**src/rtl/req_ack_pkg.sv**
```systemverilog
// req_ack_pkg: shared FSM state, command encoding and data-pattern helper
//   for req_ack_seq_master and its sub-modules.
package req_ack_pkg;
    typedef enum logic [1:0] {IDLE, WRITE, READ, FIN} state_t;
    localparam logic CMD_WRITE = 1'b1;
    localparam logic CMD_READ  = 1'b0;
    // Computed at 64 bits; callers resize the result to their data width.
    function automatic logic [63:0] pat(input logic [63:0] addr, input logic [63:0] seed);
        return addr ^ seed;
    endfunction
endpackage

```
**src/rtl/ack_timeout_cnt.sv**
```systemverilog
// ack_timeout_cnt: counts consecutive cycles a request waits for ack.
//   clk     - clock, rising edge
//   rst     - asynchronous active-low reset
//   clear   - restart the count (no request pending, or ack this cycle)
//   waiting - request pending without ack this cycle
//   expired - this edge is the TIMEOUT-th waiting edge; never set when TIMEOUT=0
module ack_timeout_cnt #(
    parameter int TIMEOUT = 16
) (
    input  logic clk,
    input  logic rst,
    input  logic clear,
    input  logic waiting,
    output logic expired
);
    localparam int CW = TIMEOUT > 1 ? $clog2(TIMEOUT) : 1;
    logic [CW-1:0] cnt;
    always_ff @(posedge clk or negedge rst)
        if (!rst)
            cnt <= '0;
        else if (clear)
            cnt <= '0;
        else if (waiting)
            cnt <= cnt + CW'(1);
    // Fires on the edge that would bring the count to TIMEOUT, so req is
    // high for exactly TIMEOUT cycles before it drops.
    assign expired = (TIMEOUT != 0) && waiting && (cnt == CW'(TIMEOUT - 1));
endmodule

```
**src/rtl/req_ack_seq_master.sv**
```systemverilog
// req_ack_seq_master: writes N strided locations over req/ack, reads them back
//   and counts mismatches against the expected pattern.
//   clk       - clock, rising edge
//   rst       - asynchronous active-low reset
//   start     - run request, accepted only in IDLE
//   base_addr - first address, sampled on start
//   ack/rdata - slave handshake and read data
//   req/cmd/wdata/addr - registered request outputs, stable until ack
//   busy/done - run in progress / one-cycle end-of-run pulse
//   err_cnt   - saturating read mismatch count of the last run
//   timeout   - sticky ack-timeout abort flag
module req_ack_seq_master
    import req_ack_pkg::*;
#(
    parameter int          N       = 4,
    parameter int          ADDR_W  = 32,
    parameter int          DATA_W  = 32,
    parameter int          STRIDE  = 1,
    parameter logic [31:0] SEED    = 32'hA5A5_0000,
    parameter int          TIMEOUT = 16
) (
    input  logic                   clk,
    input  logic                   rst,
    input  logic                   start,
    input  logic [ADDR_W-1:0]      base_addr,
    input  logic                   ack,
    input  logic [DATA_W-1:0]      rdata,
    output logic                   req,
    output logic                   cmd,
    output logic [DATA_W-1:0]      wdata,
    output logic [ADDR_W-1:0]      addr,
    output logic                   busy,
    output logic                   done,
    output logic [$clog2(N+1)-1:0] err_cnt,
    output logic                   timeout
);
    localparam int IW = N > 1 ? $clog2(N) : 1;
    localparam int EW = $clog2(N + 1);

    state_t            state;
    logic [IW-1:0]     idx;
    logic [ADDR_W-1:0] base;
    logic              expired;
    logic              fire;
    logic              last;
    logic [ADDR_W-1:0] next_addr;

    function automatic logic [DATA_W-1:0] pat_of(input logic [ADDR_W-1:0] a);
        return DATA_W'(pat(64'(a), 64'(SEED)));
    endfunction

    assign fire      = req && ack;
    assign last      = idx == IW'(N - 1);
    assign next_addr = addr + ADDR_W'(STRIDE);

    ack_timeout_cnt #(.TIMEOUT(TIMEOUT)) u_timeout (
        .clk     (clk),
        .rst     (rst),
        .clear   (!req || ack),
        .waiting (req && !ack),
        .expired (expired)
    );

    always_ff @(posedge clk or negedge rst) begin
        if (!rst) begin
            state   <= IDLE;
            idx     <= '0;
            base    <= '0;
            req     <= 1'b0;
            cmd     <= 1'b0;
            wdata   <= '0;
            addr    <= '0;
            busy    <= 1'b0;
            done    <= 1'b0;
            err_cnt <= '0;
            timeout <= 1'b0;
        end else begin
            case (state)
                IDLE: if (start) begin
                    base    <= base_addr;
                    err_cnt <= '0;
                    timeout <= 1'b0;
                    idx     <= '0;
                    busy    <= 1'b1;
                    req     <= 1'b1;
                    cmd     <= CMD_WRITE;
                    addr    <= base_addr;
                    wdata   <= pat_of(base_addr);
                    state   <= WRITE;
                end
                WRITE: if (fire) begin
                    if (last) begin
                        idx   <= '0;
                        cmd   <= CMD_READ;
                        wdata <= '0;
                        addr  <= base;
                        state <= READ;
                    end else begin
                        idx   <= idx + IW'(1);
                        addr  <= next_addr;
                        wdata <= pat_of(next_addr);
                    end
                end else if (expired) begin
                    req     <= 1'b0;
                    timeout <= 1'b1;
                    done    <= 1'b1;
                    busy    <= 1'b0;
                    state   <= FIN;
                end
                READ: if (fire) begin
                    if (rdata != pat_of(addr) && err_cnt != EW'(N))
                        err_cnt <= err_cnt + EW'(1);
                    if (last) begin
                        req   <= 1'b0;
                        done  <= 1'b1;
                        busy  <= 1'b0;
                        state <= FIN;
                    end else begin
                        idx  <= idx + IW'(1);
                        addr <= next_addr;
                    end
                end else if (expired) begin
                    req     <= 1'b0;
                    timeout <= 1'b1;
                    done    <= 1'b1;
                    busy    <= 1'b0;
                    state   <= FIN;
                end
                FIN: begin
                    done  <= 1'b0;
                    state <= IDLE;
                end
                default: state <= IDLE;
            endcase
        end
    end
endmodule
```
**config.mk**
```make
export PLATFORM = asap7
export DESIGN_NAME = req_ack_seq_master
export DESIGN_NICKNAME = d
export VERILOG_FILES = /design/src/rtl/req_ack_pkg.sv /design/src/rtl/ack_timeout_cnt.sv /design/src/rtl/req_ack_seq_master.sv
export SDC_FILE = /design/constraint.sdc
export NUM_CORES = 1
export LEC_CHECK = 0
export BUFFER_PORTS_ARGS = -buffer_cell BUFx2_ASAP7_75t_R
export CAP_MARGIN = 20
export CELL_PAD_IN_SITES_DETAIL_PLACEMENT = 0
export CELL_PAD_IN_SITES_GLOBAL_PLACEMENT = 1
export CORE_MARGIN = 1
export CORE_UTILIZATION = 50
export CORNER = TC
export CTS_BUF_LIST = BUFx8_ASAP7_75t_R
export DETAILED_ROUTE_END_ITERATION = 6
export GPL_TIMING_DRIVEN = 1
export PLACE_DENSITY = 0.91
export SLEW_MARGIN = 5
export SYNTH_ARGS = -nofsm -noshare
export SYNTH_HDL_FRONTEND = slang
export SYNTH_HIERARCHICAL = 1
export SYNTH_MINIMUM_KEEP_SIZE = 0
export SYNTH_SLANG_ARGS = --single-unit
```
**constraint.sdc**
```tcl
# times in ps, capacitances in fF
create_clock -name clk -period 1000 [get_ports clk]
set_clock_uncertainty 20 [all_clocks]
set_input_delay 200 -clock clk [delete_from_list [all_inputs] [get_ports clk]]
set_output_delay 200 -clock clk [all_outputs]
set_load 2 [all_outputs]
```
### Word level (Yosys, flattened, before mapping)

Cells that the tools add are included.

* register bits: 112
* latch bits: 0
* memory bits (writable): 0
* ROM bits: 0
* bits of input ports: 68
* output and inout port bits: 72
* logic and storage cells: 111
* memories: 0

* add/subtract/negate cells: 4
* $mul: 0
* div/mod/pow operators: 0
* order comparisons: 0
* equal/unequal tests: 18
* shifts and indexed selects: 0
* mux-type cells: 50
* bitwise operators: 3
* reduce and logical (&&, ||, !) cells: 24

Operators with widths (count)
* 32-bit two-way mux: 8
* 32-bit case mux with 3 select lines: 1
* 32-bit case mux with 2 select lines: 1
* 32-bit by 1-bit adder with 32-bit output, second input constant: 1
* 32-bit inequality test: 1
* 8-bit inverter: 3
* 2-bit two-way mux: 11
* 1-bit two-way mux: 16
* 2-bit inequality test, second input constant: 8
* 4-bit AND reduction: 4
* 3-bit two-way mux: 3
* 3-bit inequality test, second input constant: 3
* 1-bit case mux with 3 select lines: 3
* 3-bit AND reduction: 3
* 4-bit two-way mux: 2
* 2-bit case mux with 4 select lines: 1
* 2-bit nonzero test: 4
* 2-bit == test, second input constant: 3
* 2-bit case mux with 3 select lines: 1
* 3-bit case mux with 2 select lines: 1
* 3-bit nonzero test: 2
* 5-bit AND reduction: 1
* 4-bit by 1-bit adder with 4-bit output, second input constant: 1
* 4-bit == test, second input constant: 1
* other kinds (11): 16

### Depth between registers and ports, before layout

* depth after elaboration: 6
* gate-level depth with buffers: 10
* gate-level depth less buffers: 9

### Cells and area by module

Netlist, hierarchy kept.

By module, submodules not included
* req_ack_seq_master: instances 1, cells an instance 705, area each 99.173 µm², sequential area each 40.941 µm²
* ack_timeout_cnt: instances 1, cells an instance 21, area each 3.237 µm², sequential area each 1.516 µm²

### Worst setup path after synthesis

Ideal clock, no wire load.

* path kind: input-to-reg
* start: in rdata[28]
* end: reg err_cnt[2]
* setup time: 21.4 ps
* arrival: 415.8 ps
* required time: 958.6 ps
* path slack: 542.7 ps
* stages: 7
* path buffers: 1
* cell sequence: XNOR2x2 -> OR4x1 -> OR5x1 -> OR4x1 -> BUFx2 -> NAND3x1 -> AO221x1

* cells in the longest elaborated chain, start to end: 4

RTL lines
* start, declared: RTL line req_ack_seq_master.sv:27 `input logic [DATA_W-1:0] rdata,`
* 32-bit inequality test: RTL line req_ack_seq_master.sv:111 `if (rdata != pat_of(addr) && err_cnt != EW'(N))`
* 1-bit logical AND: RTL line req_ack_seq_master.sv:111
* 2-bit inequality test (no source line)
* 4-bit AND reduction (no source line)
* end signal, assigned: RTL line req_ack_seq_master.sv:112 `err_cnt <= err_cnt + EW'(1);`
* end, declared: RTL line req_ack_seq_master.sv:34 `output logic [$clog2(N+1)-1:0] err_cnt,`

No other way between the ends.
A chain may end at the register's enable or synchronous reset.

### Final worst setup path

* start: reg state[1]
* end: reg addr[8]

* cells in the longest elaborated chain, start to end: 3
* elaborated cells on any way between the ends: 10
* those cells by class: 6 x eq/ne; 1 x mux; 3 x reduce/logical

RTL lines
* start, declared: RTL line req_ack_seq_master.sv:40 `state_t state;`
* start signal, assigned: RTL line req_ack_seq_master.sv:66 `state <= IDLE;`
* start signal, assigned: RTL line req_ack_seq_master.sv:89 `state <= WRITE;`
* start signal, assigned: RTL line req_ack_seq_master.sv:97 `state <= READ;`
* 2-bit == test (tied with other cells): RTL line req_ack_seq_master.sv:78 `case (state)`
* 2-bit inequality test (no source line) / 3-bit nonzero test (equally long branches)
* 5-bit AND reduction (no source line)
* end signal, assigned: RTL line req_ack_seq_master.sv:87 `addr <= base_addr;`
* end signal, assigned: RTL line req_ack_seq_master.sv:96 `addr <= base;`
* end signal, assigned: RTL line req_ack_seq_master.sv:100 `addr <= next_addr;`
* end, declared: RTL line req_ack_seq_master.sv:31 `output logic [ADDR_W-1:0] addr,`

Several ways; a longest one is shown, not always the timed one.

==> qor.yml <==
status:
  status: "complete, no violations"
synthesis:
  synthMostInstantiatedCell: "DFFASRHQNx1"
  synth-seq-cells: 112
  synth_top_area_share_pct: 41.5
  yosysSeqAreaShare_pct: 41.5
  syn_avg_cell_area_um2: 0.141
  synthArstFlopShare_pct: 100
  postSynthCellCount: 726
  synth_area_um2: 102
  synth.distinct_cells: 42
  yosysWarnings: 33
  synth_ff_type: "DFFASRHQNx1"
  synth.largest_area_cell: "DFFASRHQNx1"
  synthTopCellsByArea: "DFFASRHQNx1 41%, XNOR2x2 6.3%, AO21x1 5.3%"
  synth_commonest_cells: "112 x DFFASRHQNx1, 110 x INVx1, 62 x AO21x1"
grt:
  grtUsageTotal_pct: 11.9
  grt_pass1_vias: 7134
  grt_max_degree: 68
  gr-total-overflow: 0
  grt_pass1_wl_um: 3940
job:
  maxCapViolCount: 0
place:
  io_buffers: 139
  dpl.cell_count: 1030
  gp_congestion: 0.607
  hpwl_um: 1890
power:
  power_density_mw_per_mm2: 7490
  power.leakage_nw: 77.1
  worst_ir_drop_vdd_mv: 2.30
  p_total_mw: 0.889
worst_hold_path:
  worstHoldPathType: "register to register"
  hold_start: "busy"
cells_and_area:
  drive_gt1_share_pct: 35.9
  fin_cells: 1046
  area_growth_pct: 15.8
  layout.nets: 1005
  n_antenna_cell: 0
routing:
  ant_nets: 0
  drt-pass1-iter-count: 4
  via_count: 8012
  route.m3.wl_um: 1280
  drc: 0
  routed_wl_um: 2650
  vias_per_cell: 7.66
  routedWlPerCell_um: 2.53
  drtIter0Drc: 251
  dr_wl_m4_um: 337
  m2Wirelength_um: 936
floorplan:
  dieArea_um2: 266
  die_w_um: 16.3
  initial_core_util_pct: 51.2
  rows: 52
  ios: 140
  die_y_um: 16.3
  core_um2: 200
clock_tree:
  clock_latency_ps: 60
  clk_path_buf_depth: 2
  clk_pin_slew_ps: 21
  cts.htree.levels: 3
  cts_tree: "done"
  cts_resized: 0
  cts_setup_buffers: 0
  cts.sinks: 112
  cts_hold_buf: 0
  cts_made_buffers: 9
  cts-root-buf: "BUFx8"
critical_path:
  startpoint: "state[1]"
  cp-start-kind: "register"
  crit_required_ps: 1019
  cp-end-kind: "register"
  path_class: "register to register"
  worstPathArrival_ps: 534
  rr_startpoint: "state[1]"
  critPathMaxFanout: 19
timing:
  final-hold-violation-count: 0
  period_needed_ps: 514
  fin_setup_tns_ps: 0
  rsz0062_at_grt: "no"
  fmax_mhz: 1940
  slew_headroom_pct: 23.5
  slew_violations: 0
  finalCritPeriodShare_pct: 51.4
  setup_viol: 0
  worst_pin_slew_ps: 245
==> layout make-up <==
| cell class | count | area [µm²] |
|---|---|---|
| clock inverter | 6 | 0.525 |
| sequential | 112 | 42.5 |
| timing repair buffer | 141 | 10.3 |
| inverter | 111 | 4.88 |
| clock buffer | 10 | 1.75 |
| multi-input combinational | 450 | 50.8 |
| tie | 112 | 4.90 |
| fill | 1137 | 81.5 |
| tap | 104 | 3.03 |
==> final timing paths <==
| path | to | slack, ps | depth (start not counted) |
|---|---|---|---|
| min in group asynchronous | wdata[9] | 138 | 1 |
| min | busy | 36 | 1 |
| max in group asynchronous | wdata[24] | 659 | 2 |
| min reg2reg | busy | 36 | 1 |
| max reg2reg | addr[8] | 486 | 6 |
| max | addr[8] | 486 | 6 |
==> per-stage QoR <==
step	area, µm²	setup WS [ps]	utilization [%]	hold slack (ps)
floorplan	107	543	-	35.2
global placement	116	483	58.1	37.4
detailed placement	116	479	58.1	37.6
CTS	119	492	59.3	37.1
global route	119	476	59.3	38.2
finish	119	486	59.3	36.5
==> critical path, stage by stage, from the launching register on <==
cell and delay, ps:
DFFASRHQNx1 119, INVx1 85, OR3x1 78, NAND2x1 97, AND2x2 44, AO221x1 24
AO22x1 24
==> state kept, by name, summed over array words and instances, names as in the netlist, 2 cells and up <==
name,cells
u_timeout/cnt,4
wdata,32
base,32
err_cnt,3
idx,2
state,2
addr,32
==> cells by family (layout without fill, tap and decap cells) <==
logic type                after synthesis  in the layout  share of synthesized area [%]
DFF                                   112            112                           41.5
buffers and inverters                 162            268                           8.88
AOI/OAI and AO/OA                     226            226                           25.9
other                                   2            112                         0.0854
and+or+nand+nor                       172            172                           15.4
xor gates and xnor gates               52             52                           8.19
==> where the power goes <==
part	switching (mW)	internal, mW
combinational	0.266	0.249
clock	0.0478	0.0371
sequential	0.0668	0.223
total	0.380	0.509
==> metal layers <==
| metal | global-route usage, % | part of all wire [%] | vias up |
|---|---|---|---|
| M7 | 0 | 0 | - |
| M2 | 28.2 | 35 | 4393 |
| M6 | 0 | 0.11 | 0 |
| M4 | 3.29 | 13 | 106 |
| M5 | 2.49 | 3.5 | 4 |
| M1 | - | - | 2805 |
| M3 | 24.0 | 48 | 704 |
==> cells in the final DEF, fill, tap and decap left out, types with 4 or more instances in the layout <==
master	n
BUFx2	138
DFFASRHQNx1	112
TIEHIx1	112
INVx1	110
AO21x1	62
OA21x2	40
XNOR2x2	40
AND2x2	36
AO221x1	31
OR3x1	29
NOR2x1	27
NAND2x1	23
AOI21x1	23
OR4x1	17
OA211x2	15
AND3x1	14
OAI21x1	13
OR2x2	11
BUFx8	10
XOR2x2	9
AO32x1	8
OA22x2	7
OR5x1	6
OAI22x1	6
OA222x2	5
AO222x2	4
Power figures use the tool's default switching activity.
